<file path="config.mk">
export PLATFORM = asap7
export DESIGN_NAME = element_multiplication_sequencer
export DESIGN_NICKNAME = d
export VERILOG_FILES = /design/src/rtl/element_multiplication_sequencer.sv
export SDC_FILE = /design/constraint.sdc
export NUM_CORES = 1
export LEC_CHECK = 0
export BUFFER_PORTS_ARGS = -buffer_cell BUFx2_ASAP7_75t_R
export CAP_MARGIN = 20
export CORE_MARGIN = 1
export CORE_UTILIZATION = 50
export CORNER = BC
export DETAILED_ROUTE_END_ITERATION = 10
export HOLD_SLACK_MARGIN = 12.0
export PLACE_DENSITY = 0.83
export SLEW_MARGIN = 40
export SYNTH_ARGS = -nofsm -noshare
export SYNTH_HDL_FRONTEND = slang
export SYNTH_SLANG_ARGS = --single-unit
</file>
<file path="constraint.sdc">
# times in ps, capacitances in fF
create_clock -name clk -period 415 [get_ports clk]
set_clock_uncertainty 15 [all_clocks]
set_input_delay 83 -clock clk [delete_from_list [all_inputs] [get_ports clk]]
set_output_delay 83 -clock clk [all_outputs]
set_load 2 [all_outputs]
</file>
<file path="src/rtl/element_multiplication_sequencer.sv">
`timescale 1ns/1ps
`default_nettype none
// ============================================================================
// Module      : element_multiplication_sequencer
// Description : Drives one element-wise bind. Reads A[idx] and B[idx] from a
//               single-port 1-cycle-latency memory, hands each pair to the FP
//               multiplication unit with valid/first/last, and writes every
//               product to the result memory before moving to the next index.
// Revision    : 1.0 - initial release
// ============================================================================
module element_multiplication_sequencer #(
  parameter int HV_DATA_WIDTH = 32,
  parameter int HV_DIM        = 1024,
  parameter int ADDR_WIDTH    = 10
) (
  input  logic                     clk,
  input  logic                     reset_n,
  input  logic                     start,
  input  logic [ADDR_WIDTH-1:0]    a_base,
  input  logic [ADDR_WIDTH-1:0]    b_base,
  input  logic [ADDR_WIDTH-1:0]    r_base,
  output logic                     mem_rd_en,
  output logic [ADDR_WIDTH-1:0]    mem_rd_addr,
  input  logic [HV_DATA_WIDTH-1:0] mem_rd_data,
  output logic                     res_wr_en,
  output logic [ADDR_WIDTH-1:0]    res_wr_addr,
  output logic [HV_DATA_WIDTH-1:0] res_wr_data,
  output logic                     bind_valid,
  output logic                     bind_first,
  output logic                     bind_last,
  output logic [HV_DATA_WIDTH-1:0] bind_data,
  input  logic [HV_DATA_WIDTH-1:0] bind_data_out,
  input  logic                     bind_ready,
  input  logic                     bind_done,
  output logic                     busy,
  output logic                     done
);

  localparam int IDX_W = (HV_DIM > 1) ? $clog2(HV_DIM) : 1;
  localparam logic [IDX_W-1:0] C_IDX_LAST = IDX_W'(HV_DIM - 1);

  typedef enum logic [2:0] {
    S_IDLE      = 3'd0,
    S_WAIT_UNIT = 3'd1,
    S_RD_A      = 3'd2,
    S_RD_B      = 3'd3,
    S_LAST      = 3'd4,
    S_WAIT_RES  = 3'd5,
    S_DONE      = 3'd6
  } state_t;

  state_t                state_q, state_d;
  logic [IDX_W-1:0]      idx_q, idx_d;
  logic [ADDR_WIDTH-1:0] a_base_q, a_base_d;
  logic [ADDR_WIDTH-1:0] b_base_q, b_base_d;
  logic [ADDR_WIDTH-1:0] r_base_q, r_base_d;
  logic [ADDR_WIDTH-1:0] idx_addr;

  // Element index widened/truncated to address width; base+idx wraps silently.
  assign idx_addr = ADDR_WIDTH'(idx_q);

  // State, index and latched bases; synchronous active-low reset.
  always_ff @(posedge clk) begin
    if (!reset_n) begin
      state_q  <= S_IDLE;
      idx_q    <= '0;
      a_base_q <= '0;
      b_base_q <= '0;
      r_base_q <= '0;
    end else begin
      state_q  <= state_d;
      idx_q    <= idx_d;
      a_base_q <= a_base_d;
      b_base_q <= b_base_d;
      r_base_q <= r_base_d;
    end
  end

  // Next-state logic and state-decoded outputs (no output register stage).
  always_comb begin
    state_d     = state_q;
    idx_d       = idx_q;
    a_base_d    = a_base_q;
    b_base_d    = b_base_q;
    r_base_d    = r_base_q;
    mem_rd_en   = 1'b0;
    mem_rd_addr = '0;
    res_wr_en   = 1'b0;
    res_wr_addr = '0;
    res_wr_data = '0;
    bind_valid  = 1'b0;
    bind_first  = 1'b0;
    bind_last   = 1'b0;
    bind_data   = '0;
    busy        = (state_q != S_IDLE);
    done        = 1'b0;

    case (state_q)
      S_IDLE: begin
        // start is only honoured here, so a pulse while busy is harmless.
        if (start) begin
          a_base_d = a_base;
          b_base_d = b_base;
          r_base_d = r_base;
          idx_d    = '0;
          state_d  = S_WAIT_UNIT;
        end
      end
      S_WAIT_UNIT: begin
        // Also absorbs the unit coming out of a shared reset a cycle late.
        if (bind_ready && bind_done) state_d = S_RD_A;
      end
      S_RD_A: begin
        mem_rd_en   = 1'b1;
        mem_rd_addr = a_base_q + idx_addr;
        state_d     = S_RD_B;
      end
      S_RD_B: begin
        // A[idx] returns now while B[idx] is being requested.
        mem_rd_en   = 1'b1;
        mem_rd_addr = b_base_q + idx_addr;
        bind_valid  = 1'b1;
        bind_first  = 1'b1;
        bind_data   = mem_rd_data;
        state_d     = S_LAST;
      end
      S_LAST: begin
        bind_valid = 1'b1;
        bind_last  = 1'b1;
        bind_data  = mem_rd_data;
        state_d    = S_WAIT_RES;
      end
      S_WAIT_RES: begin
        // The unit cleared bind_done when it took 'first', so level is enough.
        if (bind_done) begin
          res_wr_en   = 1'b1;
          res_wr_addr = r_base_q + idx_addr;
          res_wr_data = bind_data_out;
          if (idx_q == C_IDX_LAST) begin
            state_d = S_DONE;
          end else begin
            idx_d   = idx_q + 1'b1;
            state_d = S_WAIT_UNIT;
          end
        end
      end
      S_DONE: begin
        done    = 1'b1;
        state_d = S_IDLE;
      end
      default: begin
        state_d = S_IDLE;
      end
    endcase
  end

endmodule
`default_nettype wire

</file>
<file path="asap7_excerpts/config.mk">
# Some lines of asap7/config.mk
# A value set with ?= is a default, which the design's own settings replace.
export DONT_USE_CELLS          = *x1p*_ASAP7* *xp*_ASAP7*
export DONT_USE_CELLS          += SDF* ICG*
export IO_PLACER_H             ?= M4
export IO_PLACER_V             ?= M5
export PLACE_DENSITY ?= 0.60
export MIN_ROUTING_LAYER       ?= M2
export MIN_CLK_ROUTING_LAYER   ?= M4
export MAX_ROUTING_LAYER       ?= M7
</file>
<file path="asap7_excerpts/tech.lef">
# Some lines of asap7/lef/asap7_tech_1x_201209.lef
LAYER M1
  TYPE ROUTING ;
  DIRECTION VERTICAL ;
  PITCH 0.036 ;
  WIDTH 0.018 ;
END M1
LAYER M2
  TYPE ROUTING ;
  DIRECTION HORIZONTAL ;
  WIDTH 0.018 ;
  PITCH 0.045 0.036 ;
END M2
LAYER M3
  TYPE ROUTING ;
  DIRECTION VERTICAL ;
  PITCH 0.036 ;
  WIDTH 0.018 ;
END M3
LAYER M4
  TYPE ROUTING ;
  DIRECTION HORIZONTAL ;
  PITCH 0.048 ;
  WIDTH 0.024 ;
END M4
LAYER M5
  TYPE ROUTING ;
  DIRECTION VERTICAL ;
  PITCH 0.048 ;
  WIDTH 0.024 ;
END M5
LAYER M6
  TYPE ROUTING ;
  DIRECTION HORIZONTAL ;
  PITCH 0.064 ;
  WIDTH 0.032 ;
END M6
LAYER M7
  TYPE ROUTING ;
  DIRECTION VERTICAL ;
  PITCH 0.064 ;
  WIDTH 0.032 ;
  TYPE ROUTING ;
  DIRECTION VERTICAL ;
END M7
# Some lines of asap7/lef/asap7sc7p5t_28_R_1x_220121a.lef
SITE asap7sc7p5t
  CLASS CORE ;
  SIZE 0.054 BY 0.270 ;
END asap7sc7p5t
</file>
<file path="asap7_excerpts/setRC.tcl">
# Some lines of asap7/setRC.tcl
# Resistance in kohm and capacitance in fF, per um of wire. Final timing uses extracted values instead.
set_layer_rc -layer M2 -resistance 4.62311E-02 -capacitance 1.84542E-01
set_layer_rc -layer M3 -resistance 3.63251E-02 -capacitance 1.53955E-01
set_layer_rc -layer M4 -resistance 2.03083E-02 -capacitance 1.89434E-01
set_layer_rc -layer M5 -resistance 1.93005E-02 -capacitance 1.71593E-01
set_layer_rc -layer M6 -resistance 1.18619E-02 -capacitance 1.76146E-01
set_layer_rc -layer M7 -resistance 1.25311E-02 -capacitance 1.47030E-01
set_wire_rc -signal -resistance 3.23151E-02 -capacitance 1.73323E-01
set_wire_rc -clock -resistance 5.13971E-02 -capacitance 1.44549E-01
</file>
<file path="asap7_excerpts/cells.lib">
/* Excerpt of the cell library that the flow read, with its values unchanged. Cells: for some kinds
   of gate, the type with the most total area after synthesis of run 1. Some cells of the worst
   setup path after synthesis of run 1 are included. Delay tables are given for some arcs of that
   path. The other tables are samples, cut to their first index points. All files have the units and
   conditions of the first. Other cells, attributes and tables are omitted. */
/* asap7/lib/NLDM/asap7sc7p5t_INVBUF_RVT_FF_nldm_220122.lib.gz */
library (asap7sc7p5t_INVBUF_RVT_FF_nldm_211120) {
  delay_model : table_lookup;
  capacitive_load_unit (1,ff);
  leakage_power_unit : "1pW";
  time_unit : "1ps";
  voltage_unit : "1V";
  nom_temperature : 0;
  nom_voltage : 0.77;
  operating_conditions (PVT_0P77V_0C) {
    process : 1;
    temperature : 0;
    voltage : 0.77;
  }
  lu_table_template (delay_template_7x7_x1) {
    variable_1 : input_net_transition;
    variable_2 : total_output_net_capacitance;
  }
  cell (BUFx2_ASAP7_75t_R) {
    area : 0.0729;
    leakage_power () {
      value : 86.9786;
    }
    pin (Y) {
      direction : output;
      function : "A";
      max_capacitance : 92.16;
    }
    pin (A) {
      direction : input;
      capacitance : 0.577042;
      rise_capacitance : 0.577042;
      fall_capacitance : 0.576706;
    }
  }
  cell (INVx1_ASAP7_75t_R) {
    area : 0.04374;
    pin (Y) {
      direction : output;
      function : "!A";
      max_capacitance : 46.08;
      timing () {
        related_pin : "A";
        timing_sense : negative_unate;
        timing_type : combinational;
        cell_rise (delay_template_7x7_x1) {
          index_1 ("5, 10, 20, 40, 80, 160, 320");
          index_2 ("0.72, 1.44, 2.88, 5.76, 11.52, 23.04, 46.08");
          values ( \
            "5.14806, 7.10554, 10.9386, 18.4988, 33.611, 63.8098, 124.057", \
            "6.61307, 8.77241, 12.5882, 20.1878, 35.2695, 65.3812, 125.717", \
            "8.68634, 11.5546, 16.0743, 23.6779, 38.7117, 68.7532, 129.057", \
            "11.5826, 15.3862, 21.4407, 30.6086, 45.8807, 76.0423, 136.01", \
            "15.5679, 20.7902, 28.861, 41.2033, 59.6935, 89.9615, 149.886", \
            "21.3729, 28.3053, 39.0587, 55.8996, 80.5968, 117.616, 178.899", \
            "30.1036, 39.2435, 53.6985, 75.924, 109.691, 159.007, 233.942" \
          );
        }
      }
    }
    pin (A) {
      direction : input;
      capacitance : 0.683716;
      rise_capacitance : 0.683678;
      fall_capacitance : 0.683716;
    }
  }
}
/* asap7/lib/NLDM/asap7sc7p5t_OA_RVT_FF_nldm_211120.lib.gz */
library (asap7sc7p5t_OA_RVT_FF_nldm_211120) {
  lu_table_template (delay_template_7x7_x1) {
    variable_1 : input_net_transition;
    variable_2 : total_output_net_capacitance;
  }
  cell (OA211x2_ASAP7_75t_R) {
    area : 0.11664;
    leakage_power () {
      value : 109.87;
    }
    pin (Y) {
      direction : output;
      function : "(A1 * B * C) + (A2 * B * C)";
      max_capacitance : 92.16;
    }
    pin (A1) {
      direction : input;
      capacitance : 0.541166;
      rise_capacitance : 0.536639;
      fall_capacitance : 0.541166;
    }
    pin (A2) {
      direction : input;
      capacitance : 0.570419;
      rise_capacitance : 0.570067;
      fall_capacitance : 0.570419;
    }
    pin (B) {
      direction : input;
      capacitance : 0.437017;
      rise_capacitance : 0.437017;
      fall_capacitance : 0.430291;
    }
    pin (C) {
      direction : input;
      capacitance : 0.447261;
      rise_capacitance : 0.447261;
      fall_capacitance : 0.439142;
    }
  }
  cell (OA31x2_ASAP7_75t_R) {
    area : 0.2187;
    pin (Y) {
      direction : output;
      function : "(A1 * B1) + (A2 * B1) + (A3 * B1)";
      max_capacitance : 92.16;
      timing () {
        related_pin : "A1";
        timing_sense : positive_unate;
        timing_type : combinational;
        cell_rise (delay_template_7x7_x1) {
          index_1 ("5, 10, 20, 40, 80, 160, 320");
          index_2 ("1.44, 2.88, 5.76, 11.52, 23.04, 46.08, 92.16");
          values ( \
            "21.0511, 23.8419, 28.512, 36.7296, 52.238, 82.7789, 143.637", \
            "22.3755, 25.1763, 29.8385, 38.0545, 53.5683, 84.1128, 144.973", \
            "25.3348, 28.122, 32.7643, 41.0009, 56.5075, 87.0541, 147.914", \
            "30.8592, 33.5804, 38.0418, 46.3204, 61.8335, 92.373, 153.235", \
            "38.2093, 41.0814, 45.8251, 54.1132, 69.7657, 100.368, 161.205", \
            "48.9583, 52.0288, 56.8919, 65.2259, 80.7966, 111.488, 172.451", \
            "64.2234, 67.7271, 72.8456, 81.3841, 97.205, 127.558, 188.547" \
          );
        }
      }
    }
    pin (A1) {
      direction : input;
      capacitance : 0.976859;
      rise_capacitance : 0.958731;
      fall_capacitance : 0.976859;
    }
    pin (A2) {
      direction : input;
      capacitance : 0.981166;
      rise_capacitance : 0.965254;
      fall_capacitance : 0.981166;
    }
    pin (A3) {
      direction : input;
      capacitance : 1.15869;
      rise_capacitance : 1.15869;
      fall_capacitance : 1.1571;
    }
    pin (B1) {
      direction : input;
      capacitance : 0.556164;
      rise_capacitance : 0.556164;
      fall_capacitance : 0.54864;
    }
  }
}
/* asap7/lib/NLDM/asap7sc7p5t_SIMPLE_RVT_FF_nldm_211120.lib.gz */
library (asap7sc7p5t_SIMPLE_RVT_FF_nldm_250407) {
  lu_table_template (delay_template_7x7) {
    variable_1 : input_net_transition;
    variable_2 : total_output_net_capacitance;
  }
  cell (AND2x2_ASAP7_75t_R) {
    area : 0.08748;
    cell_leakage_power : 91.3895;
    leakage_power () {
      value : 91.3895;
    }
    pin (Y) {
      direction : output;
      function : "(A * B)";
      max_capacitance : 92.16;
    }
    pin (A) {
      direction : input;
      capacitance : 0.565527;
      rise_capacitance : 0.565527;
      fall_capacitance : 0.554236;
    }
    pin (B) {
      direction : input;
      capacitance : 0.577011;
      rise_capacitance : 0.576139;
      fall_capacitance : 0.577011;
    }
  }
  cell (AND4x1_ASAP7_75t_R) {
    area : 0.10206;
    pin (Y) {
      direction : output;
      function : "(A * B * C * D)";
      max_capacitance : 46.08;
      timing () {
        related_pin : "B";
        timing_sense : positive_unate;
        timing_type : combinational;
        cell_rise (delay_template_7x7) {
          index_1 ("5, 10, 20, 40, 80, 160, 320");
          index_2 ("0.72, 1.44, 2.88, 5.76, 11.52, 23.04, 46.08");
          values ( \
            "20.3351, 23.2283, 28.0631, 36.4554, 51.9949, 82.307, 142.704", \
            "21.2481, 24.134, 28.9659, 37.358, 52.9047, 83.2212, 143.623", \
            "23.2168, 26.0965, 30.9288, 39.3194, 54.8652, 85.2012, 145.603", \
            "26.3191, 29.2817, 34.2178, 42.7747, 58.3775, 88.7442, 149.107", \
            "30.9595, 33.9873, 38.9708, 47.5331, 63.3393, 93.8658, 154.26", \
            "37.8233, 40.9792, 46.0885, 54.7429, 70.5113, 101.122, 161.884", \
            "48.0208, 51.5069, 56.9477, 65.8693, 81.8156, 112.438, 173.087" \
          );
        }
      }
    }
    pin (A) {
      direction : input;
      capacitance : 0.65759;
      rise_capacitance : 0.656388;
      fall_capacitance : 0.65759;
    }
    pin (B) {
      direction : input;
      capacitance : 0.613859;
      rise_capacitance : 0.613859;
      fall_capacitance : 0.603316;
    }
    pin (C) {
      direction : input;
      capacitance : 0.612111;
      rise_capacitance : 0.612111;
      fall_capacitance : 0.600632;
    }
    pin (D) {
      direction : input;
      capacitance : 0.630056;
      rise_capacitance : 0.630056;
      fall_capacitance : 0.617848;
    }
  }
  cell (NAND2x1_ASAP7_75t_R) {
    area : 0.08748;
    cell_leakage_power : 73.0228;
    leakage_power () {
      value : 73.0228;
    }
    pin (Y) {
      direction : output;
      function : "(!A) + (!B)";
      max_capacitance : 46.08;
    }
    pin (A) {
      direction : input;
      capacitance : 1.07898;
      rise_capacitance : 1.07898;
      fall_capacitance : 1.04531;
    }
    pin (B) {
      direction : input;
      capacitance : 1.08055;
      rise_capacitance : 1.07894;
      fall_capacitance : 1.08055;
    }
  }
}
/* asap7/lib/NLDM/asap7sc7p5t_SEQ_RVT_FF_nldm_220123.lib */
library (asap7sc7p5t_SEQ_RVT_FF_nldm_220123) {
  power_lut_template (passive_power_template_7x1) {
    variable_1 : input_transition_time;
  }
  cell (DFFHQNx1_ASAP7_75t_R) {
    area : 0.2916;
    leakage_power () {
      value : 150.698;
    }
    pin (QN) {
      direction : output;
      function : "IQN";
      max_capacitance : 46.08;
    }
    pin (CLK) {
      direction : input;
      capacitance : 0.52201;
      rise_capacitance : 0.517449;
      fall_capacitance : 0.52201;
      internal_power () {
        when : "(!D * !QN)";
        fall_power (passive_power_template_7x1) {
          index_1 ("5, 10, 20");
          values ( \
            "0.729938, 0.724046, 0.718802" \
          );
        }
      }
    }
    pin (D) {
      direction : input;
      capacitance : 0.62135;
      rise_capacitance : 0.62135;
      fall_capacitance : 0.619256;
    }
    ff (IQN,IQNN) {
      clocked_on : "CLK";
      next_state : "!D";
    }
  }
}
</file>
======== The excerpt's cells in the synthesized netlist of run 1 ========
cells by type
  cell              number  total area (µm²)
  DFFHQNx1          43      12.539
  AND2x2            56      4.899
  OA211x2           38      4.432
  NAND2x1           38      3.324
  BUFx2             38      2.770
  OA31x2            9       1.968
  AND4x1            11      1.123
  INVx1             21      0.919
  other types (25)  227     24.553
  total             481     56.527

======== Worst setup path after synthesis of run 1, arc by arc ========
No wires, ideal clock.
start of the path
  path kind ............................... register to output
  launch clock arrival .................... 0.0 ps
arcs
  cell      timing arc  transitions   slew at the input (ps)  output load (fF)  arc delay (ps)
  DFFHQNx1  CLK -> QN   rise -> rise  0.0                     2.55              39.7
  INVx2     A -> Y      rise -> fall  23.9                    7.09              16.6
  OR3x1     A -> Y      fall -> fall  21.9                    4.29              33.0
  INVx1     A -> Y      fall -> rise  25.7                    6.52              27.7
  OA21x2    A1 -> Y     rise -> rise  42.6                    1.65              25.0
  FAx1      CI -> CON   rise -> fall  10.2                    1.60              16.2
  INVx1     A -> Y      fall -> rise  27.6                    1.94              14.8
  OA31x2    A1 -> Y     rise -> rise  18.4                    2.35              26.6
  AO21x1    A2 -> Y     rise -> rise  12.5                    1.69              17.3
  AND4x1    B -> Y      rise -> rise  13.3                    0.63              21.5
  AO21x1    B -> Y      rise -> rise  10.0                    2.00              15.5
at the end point
  arrival ................................. 253.9 ps
  required time ........................... 317.0 ps
  setup slack ............................. 63.1 ps

==> results list, run 1 <==
- The longest clock path from root to sink contains 2 buffers.
- The tightest min-delay check is of the primary input to register type.
* Iter 0 DRT Violations: 77
* Gp weighted congestion: 0.608
- Number of max-cap violations: 0
* Minimum clock period after layout: 409 ps
- In this run the number of H-tree levels came out at 2.
* Antenna Violating Nets Remaining: 0
* Share of the cycle needed by the critical path after routing: 98.6%
- Crit path capture type: output port
- R2R Setup Slk: 100 ps
- Clk Latency, worst-skew pair: 42 ps
* Grt ovf: 0
- In this run, placement finished with an instance count of 714.
- Placed inst area: 70.0 um2
- STA puts the critical path data required time at 317 ps.
- The analysis attributes to cell leakage a power of 0.0493 uW.
- Total power: 836 uW
* Total number of nets in the final design: 749
* Global-route wire length before repair: 2330 um
- Dividing total power by cell area gives a power density of 11600 mW/mm2.
* Starting density of the core: 50.7%
- At the pin with the least slew margin, the transition time is 135 ps.
* Number of unique standard cell types used by synthesis: 33
- Via count: 5358
* Worst Setup Path Type: register to output port
- # fillers: 619
- The worst register-to-register path ends at idx_addr[7]$_SDFFE_PN0P_.
* Area overhead of the layout relative to synthesis: 27.2%
- Count of endpoints failing setup in the final report: 0
* Reg clk slew, reported paths: 35 ps
* Detailed-router iteration count before antenna repair: 4
* Worst Reg-to-Reg Cells: 8
* Endpoint with the worst hold slack: b_base_q[5]$_SDFFE_PN0P_
* Post-synth design cell area: 56.5 um2
- Number of clock sinks: 43
* Headroom to the max-slew limit: 57.7%
- Gate Count Post-Synth: 481
- Chain of cells forming the critical path: BUFx3, OA31x2, OR4x1, OR5x1, OR3x1, AND5x1, OR4x1, BUFx2
- For this block, the routed nets add up to 1460 um of wire.
- Longest individual stage delay on the worst path: 57 ps
- Setup total negative slack on the finished layout was measured at 0 ps.
* Number of placement rows: 39
* # port buffers: 189
* I/O pins: 190
- From left edge to right edge, the die measures 12.6 um.
- Top achievable clock speed: 2440 MHz
* Detail Placement HPWL: 1160 um
* Worst hold path startpoint: b_base[5]
- Register area share after synthesis: 22.2%
- The final max-slew violation count came to 0.
* Critical path arrival: 311 ps
- Of all nets on the critical path, the largest fanout is 13.
- For this run, the number of Yosys warnings is 1.
* Core footprint: 111 um2
* Height of the die: 12.6 um
- Hold timing on the final database bottoms out at a slack of 42.1 ps.
* Finished layout cell area: 71.9 um2
- Of the cells placed in the final design, the portion with a size suffix greater than 1 is 61.2%.
* TritonCTS clock tree: done
- Crit-path most repeated cell: OR4x1_ASAP7_75t_R
- Maximum VDD drop: 4.11 mV
- DRC Markers: 0
- Number of vias per cell after detailed routing: 7.36
- The count of final hold-check violations is 0.
- Total CTS buffers: 5
- Nets in the synthesized netlist: 581
- The worst setup path is launched from a register.
- Dividing the detail-routed wire length by the instance count gives 2.00 um.
* Critical R2R Launch: idx_addr[2]$_SDFFE_PN0P_
- Buffer type at the clock tree root: BUFx2_ASAP7_75t_R
- Crit-path slowest cell: DFFHQNx2_ASAP7_75t_R
- Flops & latches, synth: 43
- Die outline area: 160 um2
- Antenna Diode Count: 0
* Overall routing resource usage: 10.7%
- RSZ-0062 raised after global routing: false
* Maximum number of pins on one net before global-route repair: 54
* Average size of a mapped cell: 0.118 um2
- Vias in the first global route: 5050
* Filler-free cell count of the finished design: 728
- The worst hold path passes through 2 cells.
* Status: finished, final reports clean
==> per-layer routing <==
metal	share of wire [%]	routed length (um)	track usage, %
M5	7.8	113	5.15
M6	0	0	0
M2	35	511	23.8
M3	47	684	20.8
M4	10	146	2.44
M7	0	0	0
==> cells in the final DEF, fill, tap and decap left out, drive strengths merged <==
| cell | n |
|---|---|
| AND4 | 11 |
| OAI21 | 6 |
| CKINVDC | 1 |
| NAND2 | 38 |
| AND5 | 8 |
| AND3 | 50 |
| BUF | 208 |
| AOI21 | 5 |
| XOR2 | 9 |
| XNOR2 | 17 |
| NOR3 | 5 |
| OA21 | 25 |
| DFFHQN | 43 |
| AOI221 | 1 |
| OA31 | 9 |
| MAJ | 7 |
| AO211 | 1 |
| OR4 | 8 |
| AO21 | 17 |
| AO221 | 2 |
| OR2 | 15 |
| AO22 | 1 |
| OA22 | 2 |
| OA211 | 38 |
| AND2 | 56 |
| FA | 1 |
| OA221 | 1 |
| OR3 | 13 |
| INV | 23 |
| NOR2 | 22 |
| OR5 | 7 |
==> synth_stat cells <==
cell                   n  share of area, %
BUFx6f_ASAP7_75t_R     2              0.52
AO22x1_ASAP7_75t_R     1              0.23
AND5x1_ASAP7_75t_R     8               1.7
OR5x1_ASAP7_75t_R      7               1.4
OA22x2_ASAP7_75t_R     2              0.52
OR2x2_ASAP7_75t_R     15               2.3
OR3x1_ASAP7_75t_R     13               2.0
NOR2x1_ASAP7_75t_R    22               3.4
NOR3x1_ASAP7_75t_R     5               1.4
AOI221x1_ASAP7_75t_R   1              0.36
OA211x2_ASAP7_75t_R   38               7.8
INVx2_ASAP7_75t_R      1              0.10
AO21x1_ASAP7_75t_R    17               2.6
DFFHQNx1_ASAP7_75t_R  43                22
AND2x2_ASAP7_75t_R    56               8.7
AND3x1_ASAP7_75t_R    50               7.7
MAJx2_ASAP7_75t_R      7               1.6
BUFx2_ASAP7_75t_R     38               4.9
XOR2x2_ASAP7_75t_R     9               2.6
OA21x2_ASAP7_75t_R    25               4.5
OR4x1_ASAP7_75t_R      8               1.4
AOI21x1_ASAP7_75t_R    5               1.0
OA221x2_ASAP7_75t_R    1              0.41
AND4x1_ASAP7_75t_R    11               2.0
AO221x1_ASAP7_75t_R    2              0.52
INVx1_ASAP7_75t_R     21               1.6
OA31x2_ASAP7_75t_R     9               3.5
OAI21x1_ASAP7_75t_R    6               1.2
NAND2x1_ASAP7_75t_R   38               5.9
BUFx3_ASAP7_75t_R      1              0.15
FAx1_ASAP7_75t_R       1              0.36
XNOR2x2_ASAP7_75t_R   17               4.8
AO211x2_ASAP7_75t_R    1              0.41
==> how the worst max path moves through the flow <==
stage / start / endpoint / slack (ps) / cells past startpoint
after floorplan: state_q[2]$_SDFFE_PN0P_ / mem_rd_addr[8] / 63 / 10
after global placement: state_q[0]$_SDFFE_PN0P_ / mem_rd_addr[9] / 21 / 8
after detailed placement: state_q[0]$_SDFFE_PN0P_ / mem_rd_addr[9] / 17 / 8
after CTS: idx_addr[4]$_SDFFE_PN0P_ / mem_rd_addr[9] / 2 / 8
after global routing: state_q[0]$_SDFFE_PN0P_ / mem_rd_addr[9] / 0.03 / 8
final: state_q[0]$_SDFFE_PN0P_ / mem_rd_addr[9] / 6 / 8
==> per-stage QoR <==
stage | setup WS (ps) | util, %
6_report | 5.93 | 64.5
5_1_grt | 0.0294 | 64.5
2_1_floorplan | 63.1 | -
4_1_cts | 1.95 | 64.5
3_3_place_gp | 21.2 | 62.8
3_5_place_dp | 16.5 | 62.8
==> power by group <==
group / internal (uW) / switching [uW]
clock network: 52.7 / 60.5
registers: 211 / 39.5
logic: 238 / 234
total: 502 / 334
==> worst max-delay path, delay by kind of cell (launching register included) <==
family                 cells  cell delay, ps
buffers and inverters      2              44
AOI/OAI and AO/OA          1              23
and+or+nand+nor            5             142
DFF                        1              57
==> cell families after synthesis <==
| group | after synthesis | synth area share (%) |
|---|---|---|
| xor gates and xnor gates | 26 | 7.38 |
| and+or+nand+nor | 233 | 38.0 |
| buffers and inverters | 63 | 7.30 |
| AOI/OAI and AO/OA | 108 | 23.2 |
| adders and majority gates | 8 | 1.99 |
| DFF | 43 | 22.2 |
==> state kept, by name, summed over array words and instances (netlist names) <==
name,flops
a_base_q,10
b_base_q,10
idx_addr,10
r_base_q,10
state_q,3
==> final cells by class <==
type,count,area (um2),area share (%)
Clock buffer,6,0.802,1.12
Timing Repair Buffer,202,14.9,20.8
Tap cell,78,2.27,3.16
Clock inverter,2,0.394,0.548
Multi-Input combinational cell,375,39.9,55.5
Sequential cell,43,12.6,17.5
Inverter,22,1.04,1.44
==> timing repair <==
action / in CTS / in global routing
gates cloned: 0 / 0
setup buffers: 6 / 0
hold buffers: 0 / 0
setup endpoints to repair: 5 / 1
resized for setup: 6 / 2
Power figures use the tool's default switching activity.
==> inputs of run 2 (changes only) <==
--- a/config.mk
+++ b/config.mk
@@ -10,3 +10,3 @@
 export CORE_MARGIN = 1
-export CORE_UTILIZATION = 50
+export CORE_UTILIZATION = 35
 export CORNER = BC
@@ -14,3 +14,2 @@
 export HOLD_SLACK_MARGIN = 12.0
-export PLACE_DENSITY = 0.83
 export SLEW_MARGIN = 40
--- a/constraint.sdc
+++ b/constraint.sdc
@@ -5,2 +5,2 @@
 set_output_delay 83 -clock clk [all_outputs]
-set_load 2 [all_outputs]
+set_load 5 [all_outputs]
==> run 2 against run 1 <==
Compared with the run above: core utilization decreased by 18 points; cell count increased by 3.0%; combinational power up 10%; critical endpoint unchanged; largest cell class unchanged.
==> results list, run 2 (synthesized netlist as in run 1, its figures left out) <==
- The post-route DRC violation count came to 0 (unchanged).
* Register cell area after layout: 12.6 um2 (+0.23%)
- The row count came to 46 (+18%).
- Grt ovf: 0 (unchanged)
- Comb pwr share: 59.5% (+3.0 points)
* Critical path arrival: 308 ps (-3 ps)
- The time the final worst path needs with I/O delays and setup came to 406 ps (-2.82 ps).
- Switching share of power: 42.2% (+2.2 points)
* Reg clk slew, reported paths: 20 ps (-15 ps)
* Detailed-router iteration count before antenna repair: 4 (unchanged)
* Antenna Violating Nets Remaining: 0 (unchanged)
- TritonCTS clock tree: done
* Core footprint: 157 um2 (+41%)
- Maximum VDD drop: 2.43 mV (-41%)
- Most frequent cells in the layout: BUFx2_ASAP7_75t_R, AND2x2_ASAP7_75t_R, AND3x1_ASAP7_75t_R
- Buffer type at the clock tree root: BUFx4_ASAP7_75t_R
- The part of the total power dissipated in the clock network was 11.8% (-1.7 points).
- H-Tree Depth: 2 (unchanged)
- RSZ-0062 raised after global routing: false
- The total placed instance area came to 70.5 um2 (+0.67%).
- The number of global-route vias before repair came to 4695 (-7.0%).
* Horizontal die dimension: 14.7 um (+16%)
- The final-report setup violation count came to 0 (unchanged).
* Fraction of final layout cells with drive strength greater than 1: 62.5% (+1.2 points)
- Clk Latency, worst-skew pair: 43 ps (about the same)
- Number of max-cap violations: 0 (unchanged)
- Hold Path Class: primary input to register
- The TritonCTS sink count is 43 (unchanged).
- The die area was 216 um2 (+36%).
- Finished layout cell area: 73.0 um2 (+1.6%)
- Starting density of the core: 36.0% (-15 points)
- Wire length per cell: 2.11 um (+5.3%)
- Iter 0 DRT Violations: 159 (+110%)
* Top achievable clock speed: 2460 MHz (+0.69%)
- The startpoint identified for the worst register-to-register timing path is idx_addr[2]$_SDFFE_PN0P_.
- The leakage power came to 0.0509 uW (+3.2%).
* Overall routing resource usage: 8.39% (-2.3 points)
- Leaving out fill and tap cells, the most frequent cell in the layout is BUFx2_ASAP7_75t_R.
* Maximum fanout encountered on the critical timing path: 12 (-1)
* CP Launch Point: idx_addr[5]$_SDFFE_PN0P_
* Nature of the critical path startpoint: register
- The largest net degree at the start of global routing is 44 (-19%).
- The filler cell count came to 842 (+36%).
* Core occupancy in the finished layout: 46.5% (-18 points)
- The net count of the finished layout was 757 (+1.1%).
- Part of the total power dissipated in sequential elements: 28.7% (-1.3 points)
- The final max-slew violation count is 0 (unchanged).
- Total CTS buffers: 5 (unchanged)
* Net Sw Power: 369 uW (+11%)
* Critical path required time: 317 ps (about the same)
- I/O pins: 190 (unchanged)
- The count of port buffers added during placement is 189 (unchanged).
- Sum of negative setup slack: 0 ps (unchanged)
- Number of vias per cell after detailed routing: 6.94 (-5.8%)
* Detail Placement HPWL: 1260 um (+9.0%)
- Power density relative to cell area: 12000 mW/mm2 (+3.1%)
- The period utilization was 97.9% (-0.68 points).
* Crit path capture type: output port
* Number of endpoints with negative hold slack in the final report: 0 (unchanged)
- In this run the most critical hold path is launched from a_base[0].
- Gp weighted congestion: 0.574 (-5.5%)
- The die outline height came to 14.7 um (+16%).
- Multi-input logic area: 40.0 um2 (+0.22%)
- The design internal power was 506 uW (+0.86%).
- Antenna Diode Count: 0 (unchanged)
- Worst Setup Path Type: register to output port
- Number of buffers inserted for hold repair after clock tree synthesis: 0 (unchanged)
* Via count: 5202 (-2.9%)
- Headroom to the max-slew limit: 63.9% (+6.2 points)
- Global-route wire length before repair: 2350 um (+0.90%)
- Transition time at the pin with the least slew margin: 116 ps (-19.9 ps)
* CTS Buffer Depth: 2 (unchanged)
- Total detailed-routing wirelength: 1580 um (+8.4%)
- Area overhead of the layout relative to synthesis: 29.1%
- The flow ran to the end, and the final reports show no timing, DRC or antenna violations.
-- run 2: changes by cell type in the layout (fill, tap and decap cells not counted), moves of 2 or more --
cell,before,now
BUFx2_ASAP7_75t_R,194,191
BUFx3_ASAP7_75t_R,13,17
BUFx4_ASAP7_75t_R,0,5
BUFx4f_ASAP7_75t_R,0,2
BUFx6f_ASAP7_75t_R,0,2
DFFHQNx1_ASAP7_75t_R,40,38
DFFHQNx2_ASAP7_75t_R,3,5
INVx2_ASAP7_75t_R,3,1
OR4x1_ASAP7_75t_R,8,6
OR4x2_ASAP7_75t_R,0,2
-- run 2: metal layers --
layer  routed length (um)  vias up  track usage [%]
M1                      -     2055                -
M2                    627     2730             20.2
M3                    677      361             15.6
M4                    223       56             3.24
M5                     50        0             1.94
M6                      0        0                0
M7                      0        -                0
-- run 2: worst paths after layout --
path,end,cells past startpoint,slack (ps)
setup / recovery,mem_rd_addr[9],8,9
hold / removal,a_base_q[0]$_SDFFE_PN0P_,2,42
setup reg to reg,idx_addr[7]$_SDFFE_PN0P_,8,93
hold reg to reg,idx_addr[9]$_SDFFE_PN0P_,2,42
-- run 2: final cells by class --
cell class	count	share of cell area, %
sequential	43	17.3
inverter	22	1.46
timing repair buffer	210	21.6
multi-input combinational	375	54.7
tap	92	3.67
clock buffer	8	1.22
-- run 2: critical path, stage by stage (launching register included) --
cell,delay [ps]
DFFHQNx2_ASAP7_75t_R,62
AND2x2_ASAP7_75t_R,23
OA31x2_ASAP7_75t_R,18
OR4x2_ASAP7_75t_R,36
OR5x1_ASAP7_75t_R,40
OR3x1_ASAP7_75t_R,22
AND5x1_ASAP7_75t_R,16
OR4x1_ASAP7_75t_R,24
BUFx2_ASAP7_75t_R,20
-- run 2: power by group through the flow --
stage | combinational [uW] | sequential (uW) | clock (uW)
6_report | 521 | 251 | 103
5_1_grt | 541 | 254 | 110
4_1_cts | 509 | 252 | 105
3_5_place_dp | 500 | 256 | 0
3_3_place_gp | 497 | 256 | 0
2_1_floorplan | 430 | 245 | 0
-- run 2: through the flow --
stage	worst slack, ps	total power [uW]	instances	hold WS [ps]
detailed placement	19.7	757	728	41.3
global placement	25.5	753	728	40.7
finish	8.75	875	750	42.1
CTS	1.16	865	738	41.8
floorplan	44.7	675	481	38.6
global route	0.215	904	750	40.9
-- run 2: timing repair --
action                     CTS  global route
setup buffers                2            12
resized for setup           12             6
setup endpoints to repair    5             3
pin swaps                    1             1
==> inputs of run 3 (changes only) <==
Settings changed: SETUP_SLACK_MARGIN set to 15.0.
==> run 3 against run 2 <==
Compared with the run above: maximum frequency is 3.1% higher; wire length is 3.7% higher; clock power hardly changed; sequential cell count stayed put; via count is 3.2% higher.
==> results list, run 3 (synthesized netlist as in run 1, its figures left out) <==
- Total CTS buffers: 5 (unchanged)
- The run finished with clean final reports.
- The leakage power was 0.0544 uW (+6.9%).
- STA classifies the critical path startpoint as a register.
- The global-route total usage across every layer is 8.53% (+0.15 points).
- CP Capture Point: mem_rd_addr[9]
* Count of endpoints failing setup in the final report: 0 (unchanged)
- Most frequent cells in the layout: BUFx2_ASAP7_75t_R, AND2x2_ASAP7_75t_R, AND3x1_ASAP7_75t_R
- The share of cells above drive strength 1 is 64.3% (+1.9 points).
- Maximum fanout encountered on the critical timing path: 5 (-7)
* M4 layer wire length in the routed design: 234 um (+4.9%)
* Critical path arrival: 296 ps (-12 ps)
- The core outline area came to 157 um2 (unchanged).
- The part of the total power dissipated in the clock network came to 11.3% (-0.5 points).
- The die area was 216 um2 (unchanged).
- Power density relative to cell area: 12100 mW/mm2 (+0.93%)
* # port buffers: 189 (unchanged)
- The per-cell routed wire length was 2.12 um (+0.59%).
- Maximum number of pins on one net before global-route repair: 44 (unchanged)
* Cell count after placement: 728 (unchanged)
- The ratio of routed vias to standard cells is 6.94 (about the same).
* Iter 0 DRT Violations: 176 (+11%)
* CP Launch Point: state_q[2]$_SDFFE_PN0P_
- Total detailed-routing wirelength: 1640 um (+3.7%)
- Area overhead of the layout relative to synthesis: 34.1%
- The wire length on M2 came to 639 um (+1.9%).
- Critical path required time: 317 ps (about the same)
- Vias in the first global route: 4803 (+2.3%)
- Filler-free cell count of the finished design: 773 (+3.1%)
- The time the final worst path needs with I/O delays and setup is 394 ps (-12.4 ps).
- Part of the total power dissipated in sequential elements: 27.5% (-1.2 points)
- RSZ-0062 raised after global routing: true
- Number of max-cap violations: 0 (unchanged)
* Final slew viol count: 0 (unchanged)
* Comb pwr share: 61.2% (+1.7 points)
- The worst-case setup margin in the final layout came to 21.1 ps (+12.4 ps).
- Total number of nets in the final design: 780 (+3.0%)
- The worst setup path is captured at an output port.
* TritonCTS clock tree: done
- The biggest cell delay along the critical path came to 50 ps (-11 ps).
- CTS Buffer Depth: 2 (unchanged)
* Worst Reg-to-Reg Cells: 8 (unchanged)
* Detail Placement HPWL: 1260 um (unchanged)
- The total global routing overflow was 0 (unchanged).
- The critical path in this run is classified as register to output port.
- Number of placement rows: 46 (unchanged)
* Worst hold-check slack: 41.9 ps (-0.222 ps)
- Clk Latency, worst-skew pair: 43 ps (about the same)
* Global-route wire length before repair: 2390 um (+1.7%)
- The worst hold path belongs to the class primary input to register.
- Pre-CTS WS: 19.7 ps (unchanged)
- Via count: 5366 (+3.2%)
- The clock edge transition at the registers on the reported setup and hold paths came to 20 ps (about the same).
- Buffer type at the clock tree root: BUFx4_ASAP7_75t_R
* Horizontal die dimension: 14.7 um (unchanged)
- Maximum VDD drop: 2.52 mV (+3.6%)
- The routability congestion estimate was 0.574 (unchanged).
- Transition time at the pin with the least slew margin: 119 ps (+3.72 ps)
* Starting density of the core: 36.0% (unchanged)
* Number of endpoints with negative hold slack in the final report: 0 (unchanged)
- The period utilization was 94.9% (-3.0 points).
* Headroom to the max-slew limit: 62.7% (-1.2 points)
- DRC Markers: 0 (unchanged)
- Reg2Reg Capture Point: idx_addr[7]$_SDFFE_PN0P_
* Net Sw Power: 383 uW (+3.6%)
- The number of H-tree levels is 2 (unchanged).
* Detailed-router iteration count before antenna repair: 4 (unchanged)
* Switching share of power: 41.7% (-0.48 points)
- The reg-to-reg setup timing slack is 90 ps (-3 ps).
- The filler cell count was 858 (+1.9%).
- The depth of the worst hold-timing path was 2 (unchanged).
* Number of clock sinks: 43 (unchanged)
- The final core utilization was 48.3% (+1.8 points).
- The top-level port count is 190 (unchanged).
* M3 wire length: 713 um (+5.3%)
* Antenna Violating Nets Remaining: 0 (unchanged)
* Antenna Diode Count: 0 (unchanged)
* Critical R2R Launch: idx_addr[2]$_SDFFE_PN0P_
* Height of the die: 14.7 um (unchanged)
* Internal power contribution: 535 uW (+5.7%)
- Among all stages on the critical path, the largest delay is contributed by DFFHQNx2_ASAP7_75t_R.
- The sum of negative setup slack is 0 ps (unchanged).
* Chain of cells forming the critical path: INVx3, OR3x2, BUFx6f, AO21x1, OR5x1, OR3x1, AND5x1, OR4x1, BUFx3
* Top achievable clock speed: 2540 MHz (+3.1%)
* Most common cell after layout, fill and taps aside: BUFx2_ASAP7_75t_R
[run 3: cell types whose count changed in the layout (fill, tap and decap cells not counted), sizes merged]
cell  change
BUF      +21
INV       +2
[run 3: area by class of cell]
class	count	area, um2	share of cell area (%)
multi-input cells	375	40.3	53.2
repair buffers	231	18.0	23.8
flip-flops and latches	43	12.6	16.7
well taps	92	2.68	3.54
inverters	22	1.14	1.50
clock buffers	8	0.889	1.17
repair inverters	2	0.146	0.192
[run 3: metal layers]
metal | up-vias | global-route usage (%) | part of all wire (%)
M1 | 2101 | - | -
M7 | - | 0 | 0
M3 | 389 | 16.1 | 44
M5 | 0 | 1.94 | 3.0
M2 | 2820 | 20.4 | 39
M6 | 0 | 0 | 0
M4 | 56 | 3.20 | 14
[run 3: stage by stage]
step / power, uW / cell area, um2
finish: 918 / 75.8
global route: 946 / 75.8
CTS: 878 / 72.9
detailed placement: 757 / 70.5
global placement: 753 / 70.5
floorplan: 675 / 56.5
[run 3: worst max-delay path: cells and delay by family, from the launching register on]
family | cells | cell delay [ps]
AO/OA/AOI/OAI | 1 | 26
buffers and inverters | 3 | 44
flip-flops | 1 | 50
AND/OR/NAND/NOR | 5 | 130
[run 3: how the worst min path moves through the flow]
stage / slack, ps / from / end
after floorplan: 39 / idx_addr[9]$_SDFFE_PN0P_ / idx_addr[9]$_SDFFE_PN0P_
after CTS: 42 / idx_addr[9]$_SDFFE_PN0P_ / idx_addr[9]$_SDFFE_PN0P_
final: 42 / r_base[2] / r_base_q[2]$_SDFFE_PN0P_
after global placement: 41 / idx_addr[9]$_SDFFE_PN0P_ / idx_addr[9]$_SDFFE_PN0P_
after global routing: 40 / r_base[2] / r_base_q[2]$_SDFFE_PN0P_
after detailed placement: 41 / idx_addr[9]$_SDFFE_PN0P_ / idx_addr[9]$_SDFFE_PN0P_
[run 3: power groups by stage]
stage                     clock network, uW  registers (uW)  logic (uW)
after CTS                               105             251         522
after detailed placement                  0             256         500
final                                   103             253         562
after floorplan                           0             245         430
after global placement                    0             256         497
after global routing                    109             255         581
[run 3: repair_timing]
action / 4_1_cts / 5_1_grt
setup endpoints to repair: 8 / 5
gates cloned: 0 / 4
setup buffers: 12 / 21
pin swaps: 1 / 17
resized for setup: 21 / 18
hold buffers: 0 / 0
